File: src/rtl/multibank_pkg.sv
// Shared types and SECDED helpers for the banked two-port memory controller.
// ECC helpers are used only when MULTIBANK_ECC_EN is defined.
package multibank_pkg;

  typedef enum logic {PORT_A = 1'b0, PORT_B = 1'b1} port_e;

  localparam int MAX_DW  = 64;
  localparam int MAX_ECC = 8;
  localparam int MAX_POS = 128;
  localparam int DW_IW   = $clog2(MAX_DW);
  localparam int ECC_IW  = $clog2(MAX_ECC);

  // Hamming check bits plus one overall parity bit
  function automatic int ecc_bits(input int dw);
    int r;
    r = 0;
    for (int k = MAX_ECC - 1; k >= 1; k--)
      if ((1 << k) >= dw + k + 1) r = k;
    return r + 1;
  endfunction

  function automatic logic [MAX_ECC-1:0] secded_encode(input logic [MAX_DW-1:0] data,
                                                       input int dw);
    logic [MAX_ECC-1:0] chk;
    logic               par;
    int                 r;
    int                 di;
    r   = ecc_bits(dw) - 1;
    chk = '0;
    di  = 0;
    // data bits occupy the non-power-of-two codeword positions
    for (int pos = 1; pos < MAX_POS; pos++) begin
      if (di < dw && (pos & (pos - 1)) != 0) begin
        for (int j = 0; j < MAX_ECC - 1; j++)
          if (j < r && ((pos >> j) & 1) == 1)
            chk[ECC_IW'(j)] = chk[ECC_IW'(j)] ^ data[DW_IW'(di)];
        di++;
      end
    end
    par = 1'b0;
    for (int i = 0; i < MAX_DW; i++)
      if (i < dw) par = par ^ data[DW_IW'(i)];
    for (int j = 0; j < MAX_ECC - 1; j++)
      if (j < r) par = par ^ chk[ECC_IW'(j)];
    chk[ECC_IW'(r)] = par;
    return chk;
  endfunction

  // syn[r-1:0] = error position, syn[r] = overall parity mismatch
  function automatic logic [MAX_ECC-1:0] secded_syndrome(input logic [MAX_DW-1:0]  data,
                                                         input logic [MAX_ECC-1:0] chk,
                                                         input int dw);
    logic [MAX_ECC-1:0] calc;
    logic [MAX_ECC-1:0] syn;
    logic               par;
    int                 r;
    r    = ecc_bits(dw) - 1;
    calc = secded_encode(data, dw);
    syn  = '0;
    par  = 1'b0;
    for (int i = 0; i < MAX_DW; i++)
      if (i < dw) par = par ^ data[DW_IW'(i)];
    for (int j = 0; j < MAX_ECC; j++) begin
      if (j <= r) par = par ^ chk[ECC_IW'(j)];
      if (j < r) syn[ECC_IW'(j)] = calc[ECC_IW'(j)] ^ chk[ECC_IW'(j)];
    end
    syn[ECC_IW'(r)] = par;
    return syn;
  endfunction

  function automatic logic [MAX_DW-1:0] secded_correct(input logic [MAX_DW-1:0]  data,
                                                       input logic [MAX_ECC-1:0] syn,
                                                       input int dw);
    logic [MAX_DW-1:0] fixed;
    int                r;
    int                sv;
    int                di;
    r     = ecc_bits(dw) - 1;
    fixed = data;
    sv    = 0;
    di    = 0;
    for (int j = 0; j < MAX_ECC - 1; j++)
      if (j < r && syn[ECC_IW'(j)]) sv = sv | (1 << j);
    if (syn[ECC_IW'(r)]) begin
      for (int pos = 1; pos < MAX_POS; pos++) begin
        if (di < dw && (pos & (pos - 1)) != 0) begin
          if (pos == sv) fixed[DW_IW'(di)] = ~fixed[DW_IW'(di)];
          di++;
        end
      end
    end
    return fixed;
  endfunction

endpackage

File: src/rtl/bank_rr_arbiter.sv
// Two-requester round-robin arbiter for single-access banks; the priority
// pointer moves to the losing port whenever a same-bank collision occurs.
module bank_rr_arbiter
  import multibank_pkg::*;
#(
  parameter int BANK_W = 2
) (
  input  logic              clk,
  input  logic              rst_n,
  input  logic              vala,
  input  logic              valb,
  input  logic [BANK_W-1:0] banka,
  input  logic [BANK_W-1:0] bankb,
  output logic              readya,
  output logic              readyb,
  output logic              conflict
);

  port_e ptr_reg;
  port_e ptr_next;

  always_ff @(posedge clk or negedge rst_n) begin
    if (!rst_n) ptr_reg <= PORT_A;
    else        ptr_reg <= ptr_next;
  end

  always_comb begin
    ptr_next = ptr_reg;
    readya   = 1'b1;
    readyb   = 1'b1;
    conflict = vala & valb & (banka == bankb);
    if (conflict) begin
      if (ptr_reg == PORT_A) begin
        readyb   = 1'b0;
        ptr_next = PORT_B;
      end else begin
        readya   = 1'b0;
        ptr_next = PORT_A;
      end
    end
  end

endmodule

File: src/rtl/multibank_arb_ctrl.sv
// Two-port banked memory controller: round-robin on bank collisions, fixed
// latency read pipelines per port. MULTIBANK_ECC_EN adds SECDED storage.
module multibank_arb_ctrl
  import multibank_pkg::*;
#(
  parameter int  DATA_WIDTH   = 8,
  parameter int  N_BANKS      = 4,
  parameter int  BANK_DEPTH   = 8,
  parameter int  READ_LATENCY = 3,
  localparam int ADDR_W       = $clog2(N_BANKS * BANK_DEPTH)
) (
  input  logic                  i_clk,
  input  logic                  i_rst_n,
  input  logic                  i_vala,
  input  logic                  i_valb,
  input  logic                  i_wea,
  input  logic                  i_web,
  input  logic [ADDR_W-1:0]     i_addra,
  input  logic [ADDR_W-1:0]     i_addrb,
  input  logic [DATA_WIDTH-1:0] i_dina,
  input  logic [DATA_WIDTH-1:0] i_dinb,
  output logic                  o_readya,
  output logic                  o_readyb,
  output logic [DATA_WIDTH-1:0] o_douta,
  output logic [DATA_WIDTH-1:0] o_doutb,
  output logic                  o_rvala,
  output logic                  o_rvalb,
`ifdef MULTIBANK_ECC_EN
  output logic                  o_ecc_corra,
  output logic                  o_ecc_corrb,
  output logic                  o_ecc_uncorra,
  output logic                  o_ecc_uncorrb,
`endif
  output logic                  o_conflict
);

  localparam int BANK_W = $clog2(N_BANKS);
  localparam int WORD_W = ADDR_W - BANK_W;
`ifdef MULTIBANK_ECC_EN
  localparam int ECC_BITS = ecc_bits(DATA_WIDTH);
  localparam int MEM_W    = DATA_WIDTH + ECC_BITS;
`else
  localparam int MEM_W    = DATA_WIDTH;
`endif
  localparam int PIPE_W = READ_LATENCY * MEM_W;

  // Requests are ignored until the first edge after reset release
  logic run_reg;
  always_ff @(posedge i_clk or negedge i_rst_n) begin
    if (!i_rst_n) run_reg <= 1'b0;
    else          run_reg <= 1'b1;
  end

  logic [BANK_W-1:0] bank_a, bank_b;
  logic [WORD_W-1:0] word_a, word_b;
  assign bank_a = i_addra[ADDR_W-1 -: BANK_W];
  assign bank_b = i_addrb[ADDR_W-1 -: BANK_W];
  assign word_a = i_addra[WORD_W-1:0];
  assign word_b = i_addrb[WORD_W-1:0];

  logic arb_ready_a, arb_ready_b;
  bank_rr_arbiter #(.BANK_W(BANK_W)) u_arb (
    .clk      (i_clk),
    .rst_n    (i_rst_n),
    .vala     (i_vala & run_reg),
    .valb     (i_valb & run_reg),
    .banka    (bank_a),
    .bankb    (bank_b),
    .readya   (arb_ready_a),
    .readyb   (arb_ready_b),
    .conflict (o_conflict)
  );

  assign o_readya = arb_ready_a & run_reg;
  assign o_readyb = arb_ready_b & run_reg;

  logic acc_a, acc_b;
  assign acc_a = i_vala & o_readya;
  assign acc_b = i_valb & o_readyb;

  logic [MEM_W-1:0] wdata_a, wdata_b;
`ifdef MULTIBANK_ECC_EN
  logic [MAX_ECC-1:0] chk_a, chk_b;
  assign chk_a   = secded_encode(MAX_DW'(i_dina), DATA_WIDTH);
  assign chk_b   = secded_encode(MAX_DW'(i_dinb), DATA_WIDTH);
  assign wdata_a = {chk_a[ECC_BITS-1:0], i_dina};
  assign wdata_b = {chk_b[ECC_BITS-1:0], i_dinb};
`else
  assign wdata_a = i_dina;
  assign wdata_b = i_dinb;
`endif

  logic [MEM_W-1:0] bank_rd_a [N_BANKS];
  logic [MEM_W-1:0] bank_rd_b [N_BANKS];

  genvar gi;
  generate
    for (gi = 0; gi < N_BANKS; gi++) begin : g_bank
      logic [MEM_W-1:0]  mem_reg [BANK_DEPTH];
      logic              we;
      logic [WORD_W-1:0] waddr;
      logic [MEM_W-1:0]  wdata;

      // The arbiter guarantees at most one accepted port per bank
      always_comb begin
        we    = 1'b0;
        waddr = word_a;
        wdata = wdata_a;
        if (acc_a && i_wea && bank_a == BANK_W'(gi)) begin
          we = 1'b1;
        end else if (acc_b && i_web && bank_b == BANK_W'(gi)) begin
          we    = 1'b1;
          waddr = word_b;
          wdata = wdata_b;
        end
      end

      always_ff @(posedge i_clk) begin
        if (we) mem_reg[waddr] <= wdata;
      end

      assign bank_rd_a[gi] = mem_reg[word_a];
      assign bank_rd_b[gi] = mem_reg[word_b];
    end
  endgenerate

  logic                  port_acc_rd [2];
  logic [MEM_W-1:0]      port_rd     [2];
  logic [DATA_WIDTH-1:0] port_dout   [2];
  logic                  port_rval   [2];
  assign port_acc_rd[0] = acc_a & ~i_wea;
  assign port_acc_rd[1] = acc_b & ~i_web;
  assign port_rd[0]     = bank_rd_a[bank_a];
  assign port_rd[1]     = bank_rd_b[bank_b];

`ifdef MULTIBANK_ECC_EN
  logic port_corr   [2];
  logic port_uncorr [2];
`endif

  generate
    for (gi = 0; gi < 2; gi++) begin : g_port
      logic [READ_LATENCY-1:0]            vld_reg;
      logic [READ_LATENCY-1:0][MEM_W-1:0] dat_reg;
      logic [MEM_W-1:0]                   last_word;
      logic [DATA_WIDTH-1:0]              rd_word;
      logic [DATA_WIDTH-1:0]              dout_reg;
      logic                               rval_reg;

      assign last_word = dat_reg[READ_LATENCY-1];

`ifdef MULTIBANK_ECC_EN
      logic [MAX_ECC-1:0] syn;
      logic [MAX_DW-1:0]  fixed;
      logic               err_single, err_double;
      logic               corr_reg, uncorr_reg;

      always_comb begin
        syn   = secded_syndrome(MAX_DW'(last_word[DATA_WIDTH-1:0]),
                                MAX_ECC'(last_word[MEM_W-1:DATA_WIDTH]), DATA_WIDTH);
        fixed = secded_correct(MAX_DW'(last_word[DATA_WIDTH-1:0]), syn, DATA_WIDTH);
      end
      assign err_single = syn[ECC_BITS-1];
      assign err_double = ~syn[ECC_BITS-1] & (syn[ECC_BITS-2:0] != '0);
      assign rd_word    = fixed[DATA_WIDTH-1:0];

      always_ff @(posedge i_clk or negedge i_rst_n) begin
        if (!i_rst_n) begin
          corr_reg   <= 1'b0;
          uncorr_reg <= 1'b0;
        end else begin
          corr_reg   <= vld_reg[READ_LATENCY-1] & err_single;
          uncorr_reg <= vld_reg[READ_LATENCY-1] & err_double;
        end
      end
      assign port_corr[gi]   = corr_reg;
      assign port_uncorr[gi] = uncorr_reg;
`else
      assign rd_word = last_word;
`endif

      // Stage 0 captures the bank word at the accepting edge
      always_ff @(posedge i_clk or negedge i_rst_n) begin
        if (!i_rst_n) begin
          vld_reg  <= '0;
          dat_reg  <= '0;
          rval_reg <= 1'b0;
          dout_reg <= '0;
        end else begin
          vld_reg  <= READ_LATENCY'({vld_reg, port_acc_rd[gi]});
          dat_reg  <= PIPE_W'({dat_reg, port_rd[gi]});
          rval_reg <= vld_reg[READ_LATENCY-1];
          if (vld_reg[READ_LATENCY-1]) dout_reg <= rd_word;
        end
      end

      assign port_dout[gi] = dout_reg;
      assign port_rval[gi] = rval_reg;
    end
  endgenerate

  assign o_douta = port_dout[0];
  assign o_doutb = port_dout[1];
  assign o_rvala = port_rval[0];
  assign o_rvalb = port_rval[1];
`ifdef MULTIBANK_ECC_EN
  assign o_ecc_corra   = port_corr[0];
  assign o_ecc_corrb   = port_corr[1];
  assign o_ecc_uncorra = port_uncorr[0];
  assign o_ecc_uncorrb = port_uncorr[1];
`endif

endmodule

File: config.mk
export PLATFORM = ihp-sg13g2
export DESIGN_NAME = multibank_arb_ctrl
export DESIGN_NICKNAME = d
export VERILOG_FILES = /design/src/rtl/multibank_pkg.sv /design/src/rtl/bank_rr_arbiter.sv /design/src/rtl/multibank_arb_ctrl.sv
export SDC_FILE = /design/constraint.sdc
export NUM_CORES = 1
export LEC_CHECK = 0
export BUFFER_PORTS_ARGS = -buffer_cell sg13g2_buf_2
export CORE_ASPECT_RATIO = 1.75
export CORE_UTILIZATION = 45
export CTS_CLUSTER_SIZE = 6
export DETAILED_ROUTE_END_ITERATION = 10
export PLACE_DENSITY = 0.64
export SYNTH_ARGS = -nofsm -noshare
export SYNTH_HDL_FRONTEND = slang
export SYNTH_HIERARCHICAL = 1
export SYNTH_SLANG_ARGS = --single-unit
File: constraint.sdc
create_clock -name i_clk -period 2.4 [get_ports i_clk]
set_input_delay 0.6 -clock i_clk [delete_from_list [all_inputs] [get_ports i_clk]]
set_output_delay 0.6 -clock i_clk [all_outputs]
set_load 0.1 [all_outputs]
After elaboration in Yosys (flattened, before gate mapping)
Memories as Yosys holds them, arrays and structs flattened.
Cells that the tools add are included.
{"block": "word_totals", "register_bits": 74, "latch_bits": 0, "ram_bits": 256, "romBits": 0, "inputBits": 32, "output_inout_bits": 21, "wordCells": 95, "n_memories": 4}
{"name": "g_bank[0].mem_reg", "depth": 8, "word_bits": 8, "rd": 2, "rd_clocked_by_memory_dff": 0, "write_ports": 1, "line_no": "multibank_arb_ctrl.sv:99", "source": "logic [MEM_W-1:0] mem_reg [BANK_DEPTH];"}
{"name": "g_bank[1].mem_reg", "depth": 8, "word_bits": 8, "rd": 2, "rd_clocked_by_memory_dff": 0, "write_ports": 1, "line_no": "multibank_arb_ctrl.sv:99"}
{"name": "g_bank[2].mem_reg", "depth": 8, "word_bits": 8, "rd": 2, "rd_clocked_by_memory_dff": 0, "write_ports": 1, "line_no": "multibank_arb_ctrl.sv:99"}
{"name": "g_bank[3].mem_reg", "depth": 8, "word_bits": 8, "rd": 2, "rd_clocked_by_memory_dff": 0, "write_ports": 1, "line_no": "multibank_arb_ctrl.sv:99"}
{"block": "op_classes", "add_sub_neg": 0, "mul": 0, "n_div": 0, "magnitude_cmp": 2, "n_eq_ne": 7, "shift": 0, "n_mux": 42, "bitwise_logic": 14, "n_reduce_logical": 12}
{"cell": "2-to-1 mux 8 bit", "count": 12}
{"cell": "binary-select mux 8 bit (select 2 bit)", "count": 2}
{"cell": "2-to-1 mux 3 bit", "count": 8}
{"cell": "2-to-1 mux 1 bit", "count": 20}
{"cell": "bitwise AND 1 bit", "count": 10}
{"cell": "logical AND 1 bit", "count": 10}
{"cell": "equality test 2 bit (second input constant)", "count": 4}
{"cell": "greater-or-equal comparator 3 bit (second input constant)", "count": 2}
{"cell": "NOT 2 -> 3 bit", "count": 2}
{"cell": "equality test 2 x 1 -> 1 bit (second input constant)", "count": 2}
{"cell": "zero test 2 bit", "count": 2}
{"cell": "equality test 2 bit", "count": 1}
{"cell": "NOT 1 bit", "count": 2}

Logic depth before layout (Yosys ltp)
Gate-level depths: netlist of run 1.
{"block": "logic_depth", "word_depth": 12, "mapped_depth": 14}

Cells and area by module
Netlist of run 1, hierarchy kept.
{"mod": "multibank_arb_ctrl", "n_inst": 1, "cells_each": 2150, "area_each_um2": 37067.8}
{"mod": "bank_rr_arbiter", "n_inst": 1, "cells_each": 7, "area_each_um2": 125.2}

Worst setup path before layout of run 1
OpenSTA, ideal clock, no wires.
{"block": "synth_timing", "path_type": "input -> register", "startpoint": "in i_addra[4]", "endpoint": "mem g_bank[0].mem_reg[1][2] (netlist name)", "setup_time_ps": 123, "t_arrival_ps": 1993, "required_time_ps": 2277, "path_slack_ps": 284, "stages": 13, "n_path_buf": 5, "cell_sequence": "xnor2_1 -> and4_2 -> nand2_1 -> and4_1 -> buf_8 -> nand2_2 -> buf_8 -> nand2_2 -> buf_8 -> o21ai_1 -> buf_8 -> buf_16 -> a21oi_2"}
{"item": "start, declared", "line_no": "multibank_arb_ctrl.sv:18", "source": "input logic [ADDR_W-1:0] i_addra,"}
{"item": "equality test 2 bit (*)", "line_no": "bank_rr_arbiter.sv:31", "source": "conflict = vala & valb & (banka == bankb);"}
{"item": "bitwise AND 1 bit (*)", "line_no": "bank_rr_arbiter.sv:31"}
{"item": "via o_conflict", "line_no": "multibank_arb_ctrl.sv:34", "source": "output logic o_conflict"}
{"item": "2-to-1 mux 1 bit (*)", "line_no": "bank_rr_arbiter.sv:32", "source": "if (conflict) begin"}
{"item": "via arb_ready_a", "line_no": "multibank_arb_ctrl.sv:61", "source": "logic arb_ready_a, arb_ready_b;"}
{"item": "bitwise AND 1 bit (*)", "line_no": "multibank_arb_ctrl.sv:74", "source": "assign o_readya = arb_ready_a & run_reg;"}
{"item": "bitwise AND 1 bit (*)", "line_no": "multibank_arb_ctrl.sv:78", "source": "assign acc_a = i_vala & o_readya;"}
{"item": "logical AND 1 bit (*) (2 in series)", "line_no": "multibank_arb_ctrl.sv:109", "source": "if (acc_a && i_wea && bank_a == BANK_W'(gi)) begin"}
{"item": "2-to-1 mux 1 bit", "line_no": "multibank_arb_ctrl.sv:109"}
{"item": "2-to-1 mux 1 bit", "line_no": "multibank_arb_ctrl.sv:119", "source": "if (we) mem_reg[waddr] <= wdata;"}
{"item": "2-to-1 mux 1 bit (not written as such)", "line_no": "multibank_arb_ctrl.sv:119"}
{"item": "end, declared", "line_no": "multibank_arb_ctrl.sv:99"}
The timed path passes the listed nets; every way through them passes the cells marked *.

Final worst setup path of run 1
{"block": "layout_timing", "startpoint": "in i_addra[4]", "endpoint": "mem g_bank[3].mem_reg[1][1] (netlist name)"}
{"item": "equality test 2 bit (*)", "line_no": "bank_rr_arbiter.sv:31"}
{"item": "bitwise AND 1 bit (*)", "line_no": "bank_rr_arbiter.sv:31"}
{"item": "2-to-1 mux 1 bit (*)", "line_no": "bank_rr_arbiter.sv:32"}
{"item": "via arb_ready_a", "line_no": "multibank_arb_ctrl.sv:61"}
{"item": "bitwise AND 1 bit (*)", "line_no": "multibank_arb_ctrl.sv:74"}
{"item": "bitwise AND 1 bit (*)", "line_no": "multibank_arb_ctrl.sv:78"}
{"item": "logical AND 1 bit (*) (2 in series)", "line_no": "multibank_arb_ctrl.sv:109"}
{"item": "2-to-1 mux 1 bit", "line_no": "multibank_arb_ctrl.sv:109"}
{"item": "2-to-1 mux 1 bit", "line_no": "multibank_arb_ctrl.sv:119"}
{"item": "2-to-1 mux 1 bit (not written as such)", "line_no": "multibank_arb_ctrl.sv:119"}
{"item": "end, declared", "line_no": "multibank_arb_ctrl.sv:99"}
Marked as above.

==> results.json, run 1 <==
{
  "status": "finished clean",
  "synth_area_mm2": 0.0372,
  "period_needed_ns": 2.11,
  "setup.worst_path.start": "i_addra[4]",
  "grt_pass1_vias": 16800,
  "cts-root-buf": "buf_16",
  "cp.arrival_ns": 2.27,
  "final_util_pct": 50.1,
  "synth_top_area_share_pct": 43.5,
  "hold_class": "reg2reg",
  "wl_metal2_mm": 47.4,
  "cts-buffers-inserted": 64,
  "final.setup.tns_ns": 0,
  "max_stage_delay_ns": 0.42,
  "power_mw": 17.6,
  "rrSetupSlack_ns": 0.46,
  "netlist_top_cells_count": "dfrbpq_1, nor2_1, nand2b_1",
  "r2r_start": "run_reg",
  "power.density_mw_per_mm2": 429,
  "worstMarginPinSlew_ns": 0.608,
  "crit_end": "g_bank[3].mem_reg[1][1]",
  "ys.flop_type": "dfrbpq_1",
  "tritoncts": "done",
  "first_pass_iters": 5,
  "grt_max_degree": 9,
  "power_leakage_nw": 2820,
  "nets": 2593,
  "path_clk_slew_ns": 0.02,
  "ys_types": 32,
  "grt_antenna_before_repair": 0,
  "finalHoldViolCount": 0,
  "largest_reg_flops": 256,
  "dr_wl_metal3_mm": 35.8,
  "rsz0062_at_grt": "false",
  "drt_iter0_drc": 1834,
  "cp-start-kind": "primary input",
  "core_mm2": 0.0820,
  "synth_seq_cells": 330,
  "ant_nets": 0,
  "tap_cells": 0,
  "die_x_um": 252,
  "cts_resized": 0,
  "drc": 0,
  "max_freq_mhz": 473,
  "area_delta_synth_final_pct": 10.5,
  "antennaDiodeCount": 0,
  "setup_viol": 0,
  "floorplan.initialDensity_pct": 45.4,
  "drive_gt1_share_pct": 17.8,
  "fin_skew_ns": 0.0166,
  "vias": 18000,
  "routedWlPerCell_um": 38.5,
  "grt_usage_pct": 12.2,
  "h-tree-depth": 3,
  "viasPerCell": 7.02,
  "final_area_mm2": 0.0411,
  "critPathCaptureType": "flop",
  "grt_pass1_wl_mm": 139,
  "ys_seq_area_share_pct": 43.5,
  "critical_path_class": "in2reg",
  "crit_required_ns": 2.56,
  "cts_setup_buffers": 0,
  "syn_avg_cell_area_um2": 17.2,
  "cp_common_cell": "nand2_2",
  "slew_headroom_pct": 75.7,
  "place_area_mm2": 0.0381,
  "min_from": "g_port[1].vld_reg[0]",
  "r2r-end": "g_bank[3].mem_reg[1][1]",
  "yosys_warnings": 4,
  "reg2regPathDepth": 9,
  "yosysMostFrequentCell": "dfrbpq_1",
  "row_count": 100,
  "portBuffers": 52,
  "cts_buffer_depth": 3,
  "dp.final_hpwl_mm": 79.2,
  "die_h_um": 415,
  "cts_sinks": 330,
  "dieArea_mm2": 0.105,
  "wirelength_mm": 98.5,
  "power.ir.vdd_worst_v": 0.0118,
  "clkLatencyLatePin_ns": 0.29,
  "fin_crit_sh_pct": 88.1,
  "finalMaxSlewViolations": 0,
  "critPathMaxFanout": 8,
  "io_pins": 53,
  "grt_overflow": 0,
  "drv_fanout": 0,
  "synth.area.top_cells": "dfrbpq_1, mux2_1, a21oi_2, nand2b_1, o21ai_1",
  "hold_buffers": 0,
  "drv_cap": 0,
  "slowest_stage": "o21ai_1",
  "place.gp.congestion": 0.638,
  "syn_inst": 2157,
  "path_cells": "buf_2 > xnor2_1 > and4_2 > nand2_1 > and4_1 > nand2_2 > nand2_2 > o21ai_1 > buf_4 > a21oi_1",
  "yosysTopAreaCell": "dfrbpq_1",
  "dr_wl_metal4_mm": 14.9
}
-- where the power goes --
| part | switching (mW) | internal [mW] |
|---|---|---|
| Combinational | 1.49 | 1.05 |
| Clock | 1.81 | 3.93 |
| Sequential | 0.511 | 8.83 |
| Total | 3.82 | 13.8 |
-- cells in the final DEF (no fill, tap or decap), types with 8 or more instances in the layout --
cell / instances
buf_16: 65
buf_8: 17
inv_1: 35
tiehi: 257
a21oi_2: 212
a21oi_1: 14
nand2b_1: 248
buf_2: 112
o21ai_1: 244
nor3_2: 22
mux2_1: 190
dfrbpq_1: 330
nand2_1: 13
nand4_1: 23
nor4_1: 8
nor2_1: 302
or2_1: 15
a22oi_1: 154
nand2_2: 8
nor2b_1: 8
and2_1: 20
buf_1: 176
buf_4: 14
nand3_1: 57
-- cell families (layout without fill, tap and decap cells) --
group	count (synthesis)	after routing	share of synthesized area, %
AND/OR/NAND/NOR	735	735	17.1
AO/OA/AOI/OAI	624	624	19.1
buffers and inverters	272	419	10.8
multiplexers	192	192	9.47
other	1	257	0.0195
flip-flops	330	330	43.5
XOR/XNOR	3	3	0.117
-- layout make-up --
| class | instances | area [um2] |
|---|---|---|
| fillers | 4689 | 40900 |
| multi-input cells | 1554 | 17000 |
| flip-flops and latches | 330 | 16200 |
| clock buffers | 65 | 2950 |
| repair buffers | 319 | 2900 |
| tie cells | 257 | 1870 |
| inverters | 35 | 191 |
-- how the worst min path moves through the flow --
stage / endpoint / slack (ns) / cells after the start
floorplan: g_port[0].dat_reg[10] / 0.18 / 0
global placement: g_port[1].last_word[4] / 0.18 / 0
detailed placement: g_port[0].dat_reg[12] / 0.18 / 0
CTS: g_port[1].vld_reg[1] / 0.15 / 0
global route: g_port[1].vld_reg[1] / 0.15 / 0
finish: g_port[1].vld_reg[1] / 0.18 / 0
-- routing by layer --
metal / vias to the layer above / global-route usage, % / share of wire, %
Metal1: 8297 / - / -
Metal4: 87 / 4.40 / 15
Metal3: 1191 / 15.3 / 36
Metal5: - / 0.101 / 0.47
Metal2: 8401 / 31.4 / 48
-- per-stage QoR --
| stage | hold slack (ns) | instances | worst slack (ns) |
|---|---|---|---|
| global placement | 0.184 | 2495 | 0.0259 |
| detailed placement | 0.184 | 2495 | 0.00683 |
| floorplan | 0.184 | 2413 | 0.284 |
| CTS | 0.153 | 2560 | 0.324 |
| finish | 0.184 | 2560 | 0.285 |
| global route | 0.153 | 2560 | 0.156 |
-- critical path, delay by kind of cell --
family	cells	cell delay [ns]
buffers and inverters	2	0.36
AOI/OAI and AO/OA	2	0.50
xor gates and xnor gates	1	0.10
and+or+nand+nor	5	0.70
Note: power is estimated with default switching activity, not from simulation.
==> run 2, diff against run 1 <==
CORE_UTILIZATION = 39   (was 45)
PLACE_DENSITY = unset   (was 0.64)
SETUP_SLACK_MARGIN = 0.3   (was unset)
==> results.json, run 2 (synthesized netlist as in run 1, its figures left out) <==
{
  "die_h_um": 444,
  "dr_wl_metal3_mm": 35.7,
  "drv_cap": 0,
  "grt_pass1_vias": 16800,
  "drt_iter0_drc": 2160,
  "portBuffers": 52,
  "cts-buffers-inserted": 64,
  "place.gp.congestion": 0.602,
  "final_area_mm2": 0.0412,
  "drc": 0,
  "dr_wl_metal4_mm": 16.2,
  "critPathMaxFanout": 8,
  "power.ir.vdd_worst_v": 0.0101,
  "wirelength_mm": 99.0,
  "wl_metal2_mm": 46.8,
  "cts_setup_buffers": 0,
  "power.density_mw_per_mm2": 429,
  "dieArea_mm2": 0.119,
  "place_area_mm2": 0.0383,
  "vias": 17800,
  "mostFrequentLayoutCells": "dfrbpq_1, nor2_1, tiehi, nand2b_1, o21ai_1",
  "nets": 2595,
  "critical_path_class": "in2reg",
  "finalHoldViolCount": 0,
  "hold_class": "reg2reg",
  "max_freq_mhz": 493,
  "critPathCaptureType": "flop",
  "path_clk_slew_ns": 0.02,
  "period_needed_ns": 2.03,
  "grt_overflow": 0,
  "first_pass_iters": 5,
  "area_delta_synth_final_pct": 10.8,
  "power_leakage_nw": 3580,
  "cts-root-buf": "buf_16",
  "tap_cells": 0,
  "core_mm2": 0.0942,
  "h-tree-depth": 3,
  "viasPerCell": 6.95,
  "floorplan.initialDensity_pct": 39.5,
  "io_pins": 53,
  "grt_usage_pct": 10.8,
  "finalMaxSlewViolations": 0,
  "rsz0062_at_grt": "false",
  "grt_pass1_wl_mm": 140,
  "fin_skew_ns": 0.0119,
  "drv_fanout": 0,
  "tritoncts": "done",
  "hold_buffers": 0,
  "grt_max_degree": 9,
  "row_count": 107,
  "cp.arrival_ns": 2.19,
  "layout_commonest_cell": "dfrbpq_1",
  "cts_sinks": 330,
  "dp.final_hpwl_mm": 79.2,
  "slew_headroom_pct": 73.7,
  "fin_crit_sh_pct": 84.4,
  "worstMarginPinSlew_ns": 0.659,
  "drive_gt1_share_pct": 18.0,
  "crit_required_ns": 2.56,
  "die_x_um": 268,
  "status": "finished clean",
  "final.setup.tns_ns": 0,
  "routedWlPerCell_um": 38.6,
  "setup_viol": 0,
  "cp-start-kind": "primary input",
  "grt_antenna_before_repair": 0,
  "ant_nets": 0,
  "cts_buffer_depth": 3,
  "largest_reg_flops": 256,
  "antennaDiodeCount": 0,
  "n_fill_cell": 5627,
  "clkLatencyLatePin_ns": 0.29
}
-- run 2: cell types whose count changed in the layout (fill, tap and decap cells not counted), sizes merged --
cell and change:
buf +2
-- run 2: routing by layer --
| metal | up-vias | GRT usage, % | part of all wire (%) |
|---|---|---|---|
| Metal1 | 8287 | - | - |
| Metal2 | 8308 | 27.2 | 47 |
| Metal3 | 1170 | 13.5 | 36 |
| Metal4 | 33 | 4.22 | 16 |
| Metal5 | - | 0.0519 | 0.24 |
-- run 2: metrics by stage --
| step | hold WS [ns] | std cells | setup slack (ns) | util [%] | power, mW |
|---|---|---|---|---|---|
| floorplan | 0.184 | 2413 | 0.304 | - | 11.2 |
| global placement | 0.184 | 2497 | 0.142 | 40.6 | 11.8 |
| detailed placement | 0.184 | 2497 | 0.0964 | 40.6 | 11.9 |
| CTS | 0.179 | 2562 | 0.404 | 43.8 | 17.6 |
| global route | 0.179 | 2562 | 0.307 | 43.8 | 18.2 |
| finish | 0.187 | 2562 | 0.373 | 43.8 | 17.7 |
-- run 2: layout make-up --
type / instances / area, um2 / area share (%)
multi-input cells: 1554 / 17000 / 41.3
flip-flops and latches: 330 / 16200 / 39.2
repair buffers: 321 / 3020 / 7.32
clock buffers: 65 / 2950 / 7.15
tie cells: 257 / 1870 / 4.53
inverters: 35 / 191 / 0.462
-- run 2: worst max-delay path, cell delays in order --
cell,delay [ns]
buf_2,0.08
xnor2_1,0.10
and4_2,0.23
nand2b_1,0.10
nand4_1,0.07
buf_4,0.14
buf_4,0.14
buf_1,0.19
nor3_2,0.08
mux2_1,0.28
nor2_1,0.12
a21oi_2,0.04
-- run 2: worst paths after layout --
path,start,endpoint,slack (ns),cells past startpoint
worst max-delay path,i_addra[3],g_bank[3].mem_reg[7][6],0.37,12
worst min-delay path,g_port[0].dat_reg[3],g_port[0].dat_reg[11],0.19,0
worst max register to register,run_reg,g_bank[3].mem_reg[7][6],0.55,11
worst min register to register,g_port[0].dat_reg[3],g_port[0].dat_reg[11],0.19,0
max in group asynchronous,i_rst_n,g_port[1].dat_reg[0],1.23,4
min in group asynchronous,i_rst_n,o_douta[6],0.54,1
-- run 2: report_power, final --
part	internal (mW)	switching, mW
logic	1.05	1.49
clock network	3.93	1.86
registers	8.83	0.516
total	13.8	3.86
-- run 2: what timing repair did --
item	CTS	global route
endpoints found under the hold margin	0	0
resized for setup	0	1
endpoints found under the setup margin	0	1
